$ cat src/rtl/pipe_stage_reg.sv
`default_nettype none
// ============================================================================
// Module      : pipe_stage_reg
// Description : Elastic pipeline-stage register with valid/ready handshakes on
//               both sides. Carries a payload and an exception vector as one
//               unit. Optional 2-entry skid buffer gives full throughput with
//               a registered in_ready. Flush discards held entries and counts
//               the valid ones in a saturating counter.
// Revision    : 1.0 - initial release
// ============================================================================
module pipe_stage_reg #(
  parameter int DATA_W = 64,
  parameter int EXC_W  = 32,
  parameter int SKID   = 1,
  parameter int CNT_W  = 8
) (
  input  logic              clk,
  input  logic              rst,
  input  logic              flush,
  input  logic              in_valid,
  output logic              in_ready,
  input  logic [DATA_W-1:0] in_data,
  input  logic [EXC_W-1:0]  in_exc,
  output logic              out_valid,
  input  logic              out_ready,
  output logic [DATA_W-1:0] out_data,
  output logic [EXC_W-1:0]  out_exc,
  output logic [1:0]        count,
  output logic [CNT_W-1:0]  drop_cnt
);

  localparam logic [CNT_W-1:0] c_cnt_max = {CNT_W{1'b1}};

  logic              w_m_vld;
  logic              w_s_vld;
  logic [DATA_W-1:0] w_m_data;
  logic [EXC_W-1:0]  w_m_exc;
  logic              w_in_ready;
  logic              w_in_fire;
  logic              w_out_fire;

  assign w_in_fire  = in_valid & w_in_ready;
  assign w_out_fire = w_m_vld & out_ready;

  generate
    if (SKID != 0) begin : g_skid
      logic              r_m_vld;
      logic              r_s_vld;
      logic [DATA_W-1:0] r_m_data;
      logic [DATA_W-1:0] r_s_data;
      logic [EXC_W-1:0]  r_m_exc;
      logic [EXC_W-1:0]  r_s_exc;

      // Main/skid storage: M always holds the oldest entry, S only fills when
      // M is stalled, so in_ready comes straight from a flop.
      always_ff @(posedge clk) begin
        if (rst || flush) begin
          r_m_vld  <= 1'b0;
          r_m_data <= '0;
          r_m_exc  <= '0;
          r_s_vld  <= 1'b0;
          r_s_data <= '0;
          r_s_exc  <= '0;
        end else if (!r_s_vld) begin
          if (w_in_fire && (!r_m_vld || w_out_fire)) begin
            r_m_vld  <= 1'b1;
            r_m_data <= in_data;
            r_m_exc  <= in_exc;
          end else if (w_in_fire) begin
            r_s_vld  <= 1'b1;
            r_s_data <= in_data;
            r_s_exc  <= in_exc;
          end else if (w_out_fire) begin
            r_m_vld  <= 1'b0;
            r_m_data <= '0;
            r_m_exc  <= '0;
          end
        end else if (w_out_fire) begin
          r_m_vld  <= 1'b1;
          r_m_data <= r_s_data;
          r_m_exc  <= r_s_exc;
          r_s_vld  <= 1'b0;
          r_s_data <= '0;
          r_s_exc  <= '0;
        end
      end

      assign w_m_vld    = r_m_vld;
      assign w_s_vld    = r_s_vld;
      assign w_m_data   = r_m_data;
      assign w_m_exc    = r_m_exc;
      assign w_in_ready = ~r_s_vld;
    end else begin : g_noskid
      logic              r_m_vld;
      logic [DATA_W-1:0] r_m_data;
      logic [EXC_W-1:0]  r_m_exc;

      // Single entry: refill in the same cycle the entry drains, clear when
      // it drains without a replacement.
      always_ff @(posedge clk) begin
        if (rst || flush) begin
          r_m_vld  <= 1'b0;
          r_m_data <= '0;
          r_m_exc  <= '0;
        end else if (w_in_fire) begin
          r_m_vld  <= 1'b1;
          r_m_data <= in_data;
          r_m_exc  <= in_exc;
        end else if (w_out_fire) begin
          r_m_vld  <= 1'b0;
          r_m_data <= '0;
          r_m_exc  <= '0;
        end
      end

      assign w_m_vld    = r_m_vld;
      assign w_s_vld    = 1'b0;
      assign w_m_data   = r_m_data;
      assign w_m_exc    = r_m_exc;
      assign w_in_ready = ~r_m_vld | out_ready;
    end
  endgenerate

  logic [CNT_W-1:0] r_drop_cnt;
  logic [CNT_W:0]   w_drop_sum;

  // One extra bit so adding up to two drops cannot wrap before saturation.
  assign w_drop_sum = {1'b0, r_drop_cnt}
                    + {{CNT_W{1'b0}}, w_m_vld}
                    + {{CNT_W{1'b0}}, w_s_vld};

  // Saturating count of valid entries thrown away by flush; reset drops are not counted.
  always_ff @(posedge clk) begin
    if (rst) begin
      r_drop_cnt <= '0;
    end else if (flush && (w_m_vld || w_s_vld)) begin
      if (w_drop_sum > {1'b0, c_cnt_max}) begin
        r_drop_cnt <= c_cnt_max;
      end else begin
        r_drop_cnt <= w_drop_sum[CNT_W-1:0];
      end
    end
  end

  assign in_ready  = w_in_ready;
  assign out_valid = w_m_vld;
  assign out_data  = w_m_data;
  assign out_exc   = w_m_exc;
  assign count     = {w_s_vld, w_m_vld & ~w_s_vld};
  assign drop_cnt  = r_drop_cnt;

endmodule
`default_nettype wire

$ cat config.mk
export PLATFORM = asap7
export DESIGN_NAME = pipe_stage_reg
export DESIGN_NICKNAME = d
export VERILOG_FILES = /design/src/rtl/pipe_stage_reg.sv
export SDC_FILE = /design/constraint.sdc
export NUM_CORES = 1
export LEC_CHECK = 0
export BUFFER_PORTS_ARGS = -buffer_cell BUFx2_ASAP7_75t_R
export CAP_MARGIN = 15
export CORE_MARGIN = 1
export CORE_UTILIZATION = 51
export CORNER = WC
export DETAILED_ROUTE_END_ITERATION = 6
export PLACE_DENSITY = 0.78
export SLEW_MARGIN = 20
export SYNTH_ARGS = -nofsm -noshare
export SYNTH_HDL_FRONTEND = slang
export SYNTH_SLANG_ARGS = --single-unit
$ cat constraint.sdc
# times in ps, capacitances in fF
create_clock -name clk -period 390 [get_ports clk]
set_input_delay 58.5 -clock clk [delete_from_list [all_inputs] [get_ports clk]]
set_output_delay 58.5 -clock clk [all_outputs]
set_load 10 [all_outputs]
==> Word level (Yosys, flattened, before mapping) <==
Cells that the tools add are included.
{ "totals": {"register_bits": 202, "elab_cells": 53} }
{ "classes": {"add_sub_neg": 2, "magnitude_cmp": 1, "n_eq_ne": 3, "n_mux": 26, "bitwise_logic": 4, "n_reduce_logical": 10} }
{ "ops": {"columns": ["cell", "n"], "rows": [
  ["$mux 64", 8],
  ["$mux 32", 8],
  ["$add 8x1->9", 1],
  ["$add 9x1->9", 1],
  ["$gt 9x8->1 const B", 1],
  ["$mux 1", 9],
  ["$mux 8", 1],
  ["$reduce_and 3->1", 2],
  ["$ne 2x2->1 const B", 2],
  ["$reduce_bool 2->1", 2],
  ["$and 1x1->1", 3],
  ["$logic_or 1x1->1", 3],
  ["$ne 3x1->1 const B", 1],
  ["$logic_and 1x1->1", 2],
  ["$logic_not 1->1", 1],
  ["$not 1->1", 1]
]} }

==> Longest topological paths before layout <==
Gate-level depths: netlist (run 1).
{ "logic_depth": {"ltp_word": 5, "depth_mapped": 7, "depth_no_buf": 5} }

==> Worst setup path after synthesis (run 1) <==
OpenSTA, ideal clock, no wires.
{ "synth_timing": {"path_type": "reg-to-reg", "start": "register g_skid.r_s_vld", "end": "register g_skid.r_s_data[23]", "arrival_ps": 472.5, "slack_ps": -111.3, "path_stages_with_launch": 7, "path_buffers": 2, "cell_sequence": "DFFHQNx1 INVx1 AND2x2 OAI21x1 BUFx2 BUFx2 AO21x1"} }
{ "synth_between": {"elab_chain_len": 5, "elab_cells_between_ends": 8, "classes_between": "eq/ne: 2; mux: 1; bitwise: 2; reduce/logical: 3"} }
{ "synth_rtl": {"columns": ["item", "line", "rtl"], "rows": [
  ["start, declared", "48", "logic r_s_vld;"],
  ["start signal, assigned", "61", "r_s_vld <= 1'b0;"],
  ["start signal, assigned", "70", "r_s_vld <= 1'b1;"],
  ["start signal, assigned", "82", "r_s_vld <= 1'b0;"],
  ["$not 1->1", "92", "assign w_in_ready = ~r_s_vld;"],
  ["$and 1x1->1", "42", "assign w_in_fire = in_valid & w_in_ready;"],
  ["$logic_and 1x1->1", "65", "if (w_in_fire && (!r_m_vld || w_out_fire)) begin"],
  ["$ne 2x2->1 (no source line)", null, null],
  ["$reduce_and 3->1 (no source line)", null, null],
  ["end signal, assigned", "71", "r_s_data <= in_data;"],
  ["end, declared", "50", "logic [DATA_W-1:0] r_s_data;"]
]} }
Several ways; a longest one is shown, not always the timed one.
A chain may end at the register's enable or synchronous reset.

==> Final worst setup path (run 1) <==
{ "layout_timing": {"start": "register g_skid.r_s_vld", "end": "register g_skid.r_m_exc[7] (netlist: out_exc[7])"} }
{ "layout_between": {"elab_chain_len": 5, "elab_cells_between_ends": 9, "classes_between": "eq/ne: 2; mux: 2; bitwise: 2; reduce/logical: 3"} }
{ "layout_rtl": {"columns": ["item", "line", "rtl"], "rows": [
  ["$not 1->1", "92", null],
  ["$and 1x1->1", "42", null],
  ["$logic_and 1x1->1", "65", null],
  ["$ne 3x1->1 (no source line), or another cell as far along", null, null],
  ["$reduce_and 3->1 (no source line) / $mux 32 (equally long branches)", null, null],
  ["end signal, assigned", "68", "r_m_exc <= in_exc;"],
  ["end signal, assigned", "81", "r_m_exc <= r_s_exc;"],
  ["end, declared", "51", "logic [EXC_W-1:0] r_m_exc;"]
]} }
Several ways; a longest one is shown, not always the timed one.

==> results of run 1 <==
worst min-delay path, stage by stage:
cell	delay, ps
BUFx2_ASAP7_75t_R	23
BUFx2_ASAP7_75t_R	28
AND5x1_ASAP7_75t_R	33
AO21x1_ASAP7_75t_R	26
cell usage in the layout, fill, tap and decap left out, types with 26 or more instances in the layout:
master,instances
AND2x2_ASAP7_75t_R,59
AND5x1_ASAP7_75t_R,96
AO21x1_ASAP7_75t_R,101
AO221x1_ASAP7_75t_R,96
BUFx2_ASAP7_75t_R,412
BUFx6f_ASAP7_75t_R,26
BUFx8_ASAP7_75t_R,26
DFFHQNx1_ASAP7_75t_R,201
INVx1_ASAP7_75t_R,203
NOR2x1_ASAP7_75t_R,42
OA211x2_ASAP7_75t_R,98
how the worst min path moves through the flow:
stage | slack, ps | end | depth (start not counted) | from
2_1_floorplan | 70 | out_valid | 2 | in_valid
3_3_place_gp | 98 | drop_cnt[7] | 1 | drop_cnt[7]
3_5_place_dp | 97 | drop_cnt[7] | 1 | drop_cnt[7]
4_1_cts | 0.8 | g_skid.r_s_data[10] | 4 | in_data[10]
5_1_grt | -0.3 | g_skid.r_s_exc[5] | 4 | in_exc[5]
6_report | 7 | g_skid.r_s_data[57] | 4 | in_data[57]
power by group through the flow:
stage	sequential (W)	clock, W	combinational [W]
floorplan	0.000521	0	0.000145
global placement	0.000521	0	0.000163
detailed placement	0.000521	0	0.000163
CTS	0.000505	0.000395	0.000184
global route	0.000505	0.000412	0.000208
finish	0.000504	0.000393	0.000201
metal layers:
layer	global-route usage	up-vias
M7	0	-
M4	0.0325	184
M2	0.253	6120
M1	-	4532
M3	0.224	1093
M5	0.0309	0
M6	0	0
per-stage QoR:
stage	setup TNS, ps	hold slack [ps]	instances	instance area (um2)
after floorplan	-5219	69.6	1154	146
after global placement	0	97.7	1317	150
after detailed placement	-4.93	97.2	1317	150
after CTS	-6137	0.792	1493	169
after global routing	-8714	-0.251	1579	177
final	-7105	6.83	1579	177
sequential cells by signal, indices dropped and copies added (netlist names):
signal           count
drop_cnt             8
out_data            64
out_exc             32
out_valid            1
g_skid.r_s_vld       1
g_skid.r_s_exc      32
g_skid.r_s_data     64
logic make-up (layout without fill, tap and decap cells):
logic type,count (synthesis),in the layout,share of synthesized area
adder cells (fa/ha/maj),1,1,0.00140
AND/OR/NAND/NOR,224,224,0.154
AO/OA/AOI/OAI,306,306,0.245
buffers and inverters,421,722,0.196
flip-flops,202,202,0.404
cells in the mapped netlist (all sizes together):
master / n / area [um2]
BUF: 215 / 19.6
INV: 206 / 9.01
DFFHQN: 202 / 58.9
AO21: 102 / 8.92
OA211: 98 / 11.4
AND5: 96 / 11.2
AO221: 96 / 14.0
AND2: 60 / 5.25
NOR2: 42 / 3.67
AND3: 8 / 0.714
OR3: 6 / 0.525
NAND2: 4 / 0.350
AOI211: 3 / 0.525
AOI21: 3 / 0.350
OAI21: 3 / 0.350
OR2: 3 / 0.262
OR4: 3 / 0.306
AND4: 2 / 0.204
FA: 1 / 0.204
OA21: 1 / 0.102
repair_timing:
action                                  4_1_cts  5_1_grt
setup buffers                                18       15
cloned                                        7        6
gates resized for setup                      73       27
pin swaps                                     3        3
hold buffers                                105       66
endpoints found under the setup margin       16      209
endpoints found under the hold margin       106       66
layout make-up:
| class | instances | share of cell area |
|---|---|---|
| flip-flops and latches | 202 | 0.333 |
| multi-input cells | 531 | 0.331 |
| well taps | 124 | 0.0204 |
| clock inverters | 1 | 0.000412 |
| inverters | 206 | 0.0518 |
| clock buffers | 45 | 0.0346 |
| repair buffers | 470 | 0.229 |
==> reports/qor.log, run 1 <==
[routing] wire length on M3 1720 um
[sta] final count of pins violating max slew 0
[layout] filler instances 1288
[placed_design] HPWL Detailed 1980 um
[floorplan] x dimension of the die 18.9 um
[layout] NumNets Final 1539
[layout] share of layout cells above drive strength 1 0.472
[hold_path] Hold WC Path Type in2reg
[power_and_ir_drop] sequential share of power 0.459
[setup_path] CP bufs+invs 2
[setup_path] biggest cell delay along the critical path 130 ps
[routing] wire length the detailed router placed on M2 1170 um
[floorplan] core outline area 282 um2
[global_routing] pin count of the biggest net entering global routing 56
[placed_design] RD Place Congestion 0.532
[setup_path] Worst Setup EP out_exc[7]
[layout] synthesis-to-layout area growth 21.4%
[synth] Syn Inst Count 1154
[synth] post-synth cell types 24
[layout] multi-input gate area in the final layout 58.6 um2
[outcome] failing checks negative setup slack
[global_routing] gr ovfl total 0
[power_and_ir_drop] P_int 0.000807 W
[cts] Clock Tree Buf Depth 3
[synth] combined area of all synthesized cells 146 um2
[cts] clock input transition at the sequential cells of the worst setup and hold paths 22 ps
[setup_path] FF-to-FF Start g_skid.r_s_vld
[global_routing] GRT Total Usage 0.111
[routing] aggregate routed wire length 3580 um
[routing] 1st-iter DRT viols 469
[setup_path] kind of launch point of the worst setup path register
[cts] clock tree from TritonCTS done
[placed_design] post-placement worst setup slack -4.05 ps
[setup_path] Reg2Reg Setup Slack -55 ps
[power_and_ir_drop] Power, Total 0.00110 W
[setup_path] count of cell instances traversed by the critical path 5
[cts] Worst-Skew Late Latency 141 ps
[setup_path] Worst Reg2Reg Path Length in Cells 5
[layout] antenna diode count 0
[synth] Post-Syn Area per Cell 0.126 um2
[sta] max_slew headroom 0.660
[routing] post-detailed-route wirelength per cell 2.26 um
[setup_path] crit-path most repeated cell OA211x2_ASAP7_75t_R
[routing] top routing layer in use M5
[floorplan] Total Die Area 358 um2
[setup_path] Crit path arrival time 574 ps
[sta] crit share post-route 1.14
[setup_path] Crit Reg-Reg Endpoint out_exc[7]
[synth] net count after synthesis 1256
[sta] minimum period implied by the final worst setup slack 445 ps
[setup_path] capturing element type of the critical path register
[synth] Ys Warns 1
[sta] achievable clock frequency 2250 MHz
[power_and_ir_drop] switching share of power 0.263
[power_and_ir_drop] share of power burned in the clock network 0.358
[outcome] run status complete, but fails checks
[routing] total iterations of the first detailed-routing run 7
[cts] Clock Tree Root BUFx4_ASAP7_75t_R
[cts] number of clock buffers inserted by TritonCTS 26
[power_and_ir_drop] largest voltage drop on the vdd net 2.80 mV
[routing] M4 Wirelength 521 um
[setup_path] Crit path max-delay family compound AO/OA/AOI/OAI gates
[power_and_ir_drop] power density normalized to cell area 6200 mW/mm2
[floorplan] starting density of the core 0.517
[sta] final setup violation count 204
[cts] Max H-tree Level 1
[synth] number of synthesized register bits 202
[flow_run] max-capacitance violation count 0
[synth] part of the Yosys area used for sequential elements 0.404
[sta] crit path setup slack, layout -55.0 ps
[sta] slew of the pin with the lowest slew margin 109 ps
[routing] antenna-violating nets left 0
[sta] setup clock skew after layout 9.00 ps
[layout] sequential cell area in the final layout 58.9 um2
[floorplan] number of placement rows 62
[setup_path] launching instance or port of the critical path g_skid.r_s_vld
[routing] via count of the routed design 11900
[floorplan] IO Pins 209
[setup_path] largest fanout of any net on the critical path 32
[global_routing] first-pass GRT wire length 5270 um
[layout] Finished Core Util 0.628
[sta] number of hold-slack violations in the final timing report 0
[cts] clock sink count 202
[power_and_ir_drop] Combinational Power Share 0.183
[sta] unrepaired setup endpoints after global routing true
[floorplan] vertical die dimension 18.9 um
[setup_path] Cell Chain, Critical Path BUFx2, OA211x2, BUFx12f, AO221x1, OA211x2
[setup_path] critical path data required time 519 ps
[placed_design] I/O Buffers 208
[power_and_ir_drop] net switching power 0.000289 W
[routing] Avg Vias per Cell 7.55
[global_routing] via count of the first global-routing pass 10500
[setup_path] startpoint-to-endpoint class of the critical path reg2reg
[power_and_ir_drop] static leakage power 2430 nW
[setup_path] library cell contributing the largest single delay on the critical path DFFHQNx3_ASAP7_75t_R
[routing] count of unresolved DRC violations after routing 0
(Power assumes the default switching activity.)
==> inputs of run 2 (changes only) <==
CORE_ASPECT_RATIO = 0.8   (was unset)
CORE_MARGIN = 0.75   (was 1)
==> reports/qor.log, run 2 (same netlist as run 1, synthesis figures left out) <==
[setup_path] Cell Chain, Critical Path BUFx6f, BUFx3, OA211x2, BUFx12f, AO221x1, OA211x2
[setup_path] capturing element type of the critical path register
[power_and_ir_drop] net switching power 0.000288 W
[global_routing] most congested layer reported by global routing M2
[floorplan] number of placement rows 55
[layout] synthesis-to-layout area growth 17.3%
[sta] crit share post-route 1.14
[sta] unrepaired setup endpoints after global routing true
[global_routing] gr ovfl total 0
[sta] max_slew headroom 0.560
[setup_path] critical path data required time 518 ps
[setup_path] FF-to-FF Start g_skid.r_s_vld
[placed_design] RD Place Congestion 0.553
[placed_design] post-placement worst setup slack -7.08 ps
[hold_path] startpoint of the lowest-slack hold path in_exc[7]
[power_and_ir_drop] largest voltage drop on the vdd net 2.56 mV
[power_and_ir_drop] Combinational Power Share 0.171
[global_routing] GRT Total Usage 0.118
[setup_path] startpoint-to-endpoint class of the critical path reg2reg
[power_and_ir_drop] P_int 0.000814 W
[sta] crit path setup slack, layout -55.1 ps
[sta] achievable clock frequency 2250 MHz
[placed_design] cell area after placement 150 um2
[sta] minimum period implied by the final worst setup slack 445 ps
[hold_path] Hold WC Path Type in2reg
[layout] fin area 171 um2
[power_and_ir_drop] sequential share of power 0.457
[setup_path] Crit path arrival time 573 ps
[power_and_ir_drop] switching share of power 0.261
[routing] antenna-violating nets left 0
[floorplan] IO Pins 209
[sta] final setup violation count 203
[placed_design] HPWL Detailed 2040 um
[setup_path] largest fanout of any net on the critical path 30
[cts] Clock Tree Buf Depth 3
[power_and_ir_drop] power density normalized to cell area 6460 mW/mm2
[sta] number of hold-slack violations in the final timing report 0
[sta] final count of pins violating max slew 0
[cts] clock input transition at the sequential cells of the worst setup and hold paths 24 ps
[global_routing] first-pass GRT wire length 5340 um
[sta] slew of the pin with the lowest slew margin 141 ps
[layout] most frequent cells in the layout BUFx2_ASAP7_75t_R (363), INVx1_ASAP7_75t_R (204), DFFHQNx1_ASAP7_75t_R (201), AO21x1_ASAP7_75t_R (101), OA211x2_ASAP7_75t_R (98)
[layout] most frequent standard cell in the layout excluding fill and tap cells BUFx2_ASAP7_75t_R
[power_and_ir_drop] share of power burned in the clock network 0.373
[placed_design] I/O Buffers 208
[setup_path] launching instance or port of the critical path g_skid.r_s_vld
[layout] share of layout cells above drive strength 1 0.449
[layout] antenna diode count 0
[outcome] failing checks negative setup slack
[global_routing] pin count of the biggest net entering global routing 50
[global_routing] M4 global-route usage 0.0412
[floorplan] Total Die Area 339 um2
[cts] Clock Tree Root BUFx4_ASAP7_75t_R
[power_and_ir_drop] static leakage power 2320 nW
[floorplan] core outline area 281 um2
[routing] post-detailed-route wirelength per cell 2.27 um
[routing] total iterations of the first detailed-routing run 7
[setup_path] crit-path most repeated cell OA211x2_ASAP7_75t_R
[routing] Avg Vias per Cell 7.79
[setup_path] library cell contributing the largest single delay on the critical path DFFHQNx3_ASAP7_75t_R
[global_routing] via count of the first global-routing pass 10800
[floorplan] x dimension of the die 20.4 um
[power_and_ir_drop] Power, Total 0.00110 W
[routing] aggregate routed wire length 3420 um
[routing] count of unresolved DRC violations after routing 0
[cts] Max H-tree Level 1
[layout] sequential cell area in the final layout 58.9 um2
[cts] number of clock buffers inserted by TritonCTS 25
[routing] 1st-iter DRT viols 520
[setup_path] kind of launch point of the worst setup path register
[layout] filler instances 1283
[cts] Worst-Skew Late Latency 137 ps
[sta] setup clock skew after layout 7.05 ps
[setup_path] CP bufs+invs 3
[routing] via count of the routed design 11700
[global_routing] global routing M3 resource utilization 0.229
[layout] multi-input gate area in the final layout 58.6 um2
[floorplan] starting density of the core 0.520
[global_routing] routing usage on M2 0.285
[layout] NumNets Final 1479
[setup_path] biggest cell delay along the critical path 128 ps
[sta] final sum of negative setup slack -7232 ps
[outcome] run status complete, but fails checks
[cts] clock sink count 202
[setup_path] Crit path max-delay family compound AO/OA/AOI/OAI gates
[flow_run] max-capacitance violation count 0
[setup_path] Reg2Reg Setup Slack -55 ps
[floorplan] vertical die dimension 16.6 um
[cts] clock tree from TritonCTS done
## run 2: path summary, 6_finish.rpt
check	endpoint	cells past startpoint
hold reg to reg	drop_cnt[4]	1
setup reg to reg	out_data[46]	6
setup / recovery	out_data[46]	6
hold / removal	g_skid.r_s_exc[7]	4
## run 2: area by class of cell
type,instances,share of cell area
Sequential cell,202,0.345
Multi-Input combinational cell,531,0.343
Timing Repair Buffer,411,0.203
Inverter,206,0.0533
Clock buffer,44,0.0378
Tap cell,110,0.0188
Clock inverter,1,0.000426
## run 2: what timing repair did
item | CTS | global route
setup buffers | 22 | 1
gates resized for setup | 62 | 3
hold buffers | 103 | 24
gates cloned | 6 | 0
pin swaps | 49 | 16
setup endpoints to repair | 17 | 209
hold endpoints to repair | 103 | 24
## run 2: worst register-to-register path, stage by stage, from the launching register on
cell,delay [ps]
DFFHQNx3_ASAP7_75t_R,128
BUFx6f_ASAP7_75t_R,41
BUFx3_ASAP7_75t_R,31
OA211x2_ASAP7_75t_R,74
BUFx12f_ASAP7_75t_R,42
AO221x1_ASAP7_75t_R,65
OA211x2_ASAP7_75t_R,57
## run 2: per-layer routing
layer	wire, um	up-vias
M3	1550	1176
M7	0	-
M2	1130	5976
M6	1	0
M1	-	4412
M5	124	2
M4	607	165
## run 2: through the flow
step           utilization  instances  hold slack (ps)
2_1_floorplan            -       1154             69.6
3_3_place_gp         0.535       1304             97.2
3_5_place_dp         0.535       1304             99.0
4_1_cts              0.602       1480             2.11
5_1_grt              0.609       1505           0.0469
6_report             0.609       1505             8.22
## run 2: power groups by stage
stage | Combinational (W) | Clock (W) | Sequential [W]
after floorplan | 0.000145 | 0 | 0.000521
after global placement | 0.000163 | 0 | 0.000521
after detailed placement | 0.000163 | 0 | 0.000521
after CTS | 0.000184 | 0.000414 | 0.000504
after global routing | 0.000196 | 0.000430 | 0.000505
final | 0.000188 | 0.000412 | 0.000504
==> inputs of run 3 (changes only) <==
CELL_PAD_IN_SITES_DETAIL_PLACEMENT = 1   (was unset)
CELL_PAD_IN_SITES_GLOBAL_PLACEMENT = 1   (was unset)
CORE_UTILIZATION = 40   (was 51)
PLACE_DENSITY = unset   (was 0.78)
PLACE_DENSITY_LB_ADDON = 0.1   (was unset)
==> reports/qor.log, run 3 (same netlist as run 1, synthesis figures left out) <==
[floorplan] x dimension of the die 22.8 um
[setup_path] largest fanout of any net on the critical path 8
[cts] clock tree from TritonCTS done
[sta] achievable clock frequency 2360 MHz
[setup_path] count of cell instances traversed by the critical path 7
[cts] clock input transition at the sequential cells of the worst setup and hold paths 26 ps
[sta] setup clock skew after layout 10.2 ps
[hold_path] hold depth 3
[placed_design] HPWL Detailed 2240 um
[routing] count of unresolved DRC violations after routing 0
[floorplan] number of placement rows 63
[setup_path] Crit path arrival time 526 ps
[floorplan] vertical die dimension 18.6 um
[sta] number of hold-slack violations in the final timing report 0
[layout] most frequent cells in the layout BUFx2_ASAP7_75t_R (233), INVx1_ASAP7_75t_R (204), DFFHQNx1_ASAP7_75t_R (201), AO21x1_ASAP7_75t_R (101), OA211x2_ASAP7_75t_R (98)
[global_routing] pin count of the biggest net entering global routing 72
[routing] antenna-violating nets left 0
[power_and_ir_drop] Power, Total 0.00109 W
[sta] final setup violation count 134
[floorplan] starting density of the core 0.402
[cts] Max H-tree Level 1
[outcome] failing checks negative setup slack
[setup_path] Crit path max-delay family buffers and inverters
[setup_path] kind of launch point of the worst setup path register
[power_and_ir_drop] power density normalized to cell area 6710 mW/mm2
[cts] Clock Tree Root BUFx8_ASAP7_75t_R
[cts] Clock Tree Buf Depth 3
[setup_path] capturing element type of the critical path register
[layout] sequential cell area in the final layout 58.9 um2
[global_routing] gr ovfl total 0
[sta] minimum period implied by the final worst setup slack 424 ps
[global_routing] first-pass GRT wire length 5560 um
[setup_path] CP bufs+invs 3
[setup_path] Worst Reg2Reg Path Length in Cells 7
[routing] Avg Vias per Cell 8.03
[routing] wire length the detailed router placed on M2 1630 um
[setup_path] startpoint-to-endpoint class of the critical path reg2reg
[cts] clock sink count 202
[cts] number of clock buffers inserted by TritonCTS 14
[sta] max_slew headroom 0.505
[layout] share of layout cells above drive strength 1 0.383
[global_routing] via count of the first global-routing pass 10300
[global_routing] GRT Total Usage 0.100
[sta] final count of pins violating max slew 0
[layout] synthesis-to-layout area growth 11.5%
[setup_path] library cell contributing the largest single delay on the critical path DFFHQNx3_ASAP7_75t_R
[setup_path] biggest cell delay along the critical path 101 ps
[routing] total iterations of the first detailed-routing run 4
[layout] most frequent standard cell in the layout excluding fill and tap cells BUFx2_ASAP7_75t_R
[routing] post-detailed-route wirelength per cell 2.72 um
[placed_design] I/O Buffers 208
[setup_path] critical path data required time 492 ps
[floorplan] IO Pins 209
[placed_design] RD Place Congestion 0.539
[floorplan] core outline area 363 um2
[hold_path] Hold WC Path Type in2reg
[sta] Hold Slack 1.49 ps
[flow_run] max-capacitance violation count 0
[layout] Finished Core Util 0.448
[cts] Worst-Skew Late Latency 116 ps
[sta] crit path setup slack, layout -34.2 ps
[floorplan] Total Die Area 424 um2
[routing] M4 Wirelength 295 um
[layout] filler instances 2319
[routing] via count of the routed design 11000
[routing] 1st-iter DRT viols 373
[setup_path] Cell Chain, Critical Path BUFx3, AND3x2, AOI21x1, BUFx6f, BUFx4, AO221x1, OA211x2
[power_and_ir_drop] static leakage power 2230 nW
[power_and_ir_drop] largest voltage drop on the vdd net 3.74 mV
[sta] crit share post-route 1.09
[routing] aggregate routed wire length 3730 um
[sta] unrepaired setup endpoints after global routing true
[layout] multi-input gate area in the final layout 58.5 um2
[layout] antenna diode count 0
[outcome] run status complete, but fails checks
[sta] slew of the pin with the lowest slew margin 158 ps
[layout] NumNets Final 1341
[placed_design] post-placement worst setup slack -4.62 ps
[routing] wire length on M3 1670 um
[run 3: changes by cell type in the layout (fill, tap and decap cells not counted), sizes merged]
cell	change
BUF	-148
CKINVDC	+1
INV	-1
[run 3: metrics by stage]
step / area [um2] / instances / setup TNS (ps)
after floorplan: 146 / 1154 / -5219
after global placement: 151 / 1317 / -1.62
after detailed placement: 151 / 1317 / -6.63
after CTS: 160 / 1358 / -1331
after global routing: 163 / 1373 / -3917
final: 163 / 1373 / -2610
[run 3: layout make-up]
cell class / instances / area share
sequential: 202 / 0.363
multi-input combinational: 531 / 0.360
timing repair buffer: 284 / 0.163
inverter: 206 / 0.0563
clock buffer: 23 / 0.0338
tap: 126 / 0.0226
clock inverter: 1 / 0.00197
[run 3: worst paths after layout]
check                       from      endpoint  slack [ps]
setup / recovery  g_skid.r_s_vld  out_data[21]         -34
hold reg to reg      drop_cnt[4]   drop_cnt[4]          99
setup reg to reg  g_skid.r_s_vld  out_data[21]         -34
hold / removal         out_ready     out_valid           1
[run 3: worst min-delay path, stage by stage]
cell and delay, ps:
BUFx2_ASAP7_75t_R 30, AO21x1_ASAP7_75t_R 35, AOI21x1_ASAP7_75t_R 13
[run 3: metal layers]
metal  vias to the layer above  GRT usage  part of all wire
M1                        4126          -                 -
M2                        6099      0.250              0.44
M3                         647      0.191              0.45
M4                         152     0.0246             0.079
M5                           0     0.0216             0.035
M6                           0          0                 0
M7                           -          0                 0
[run 3: what timing repair did]
item / 4_1_cts / 5_1_grt
setup endpoints to repair: 10 / 204
endpoints found under the hold margin: 2 / 1
hold buffers: 2 / 1
gates resized for setup: 39 / 41
setup buffers: 13 / 6
pin swaps: 2 / 3
cloned: 2 / 8
[run 3: power breakdown]
part	leakage, nW	internal (W)	switching [W]
sequential	520	0.000501	0.00000347
clock	118	0.000229	0.000177
combinational	1590	0.0000677	0.000110
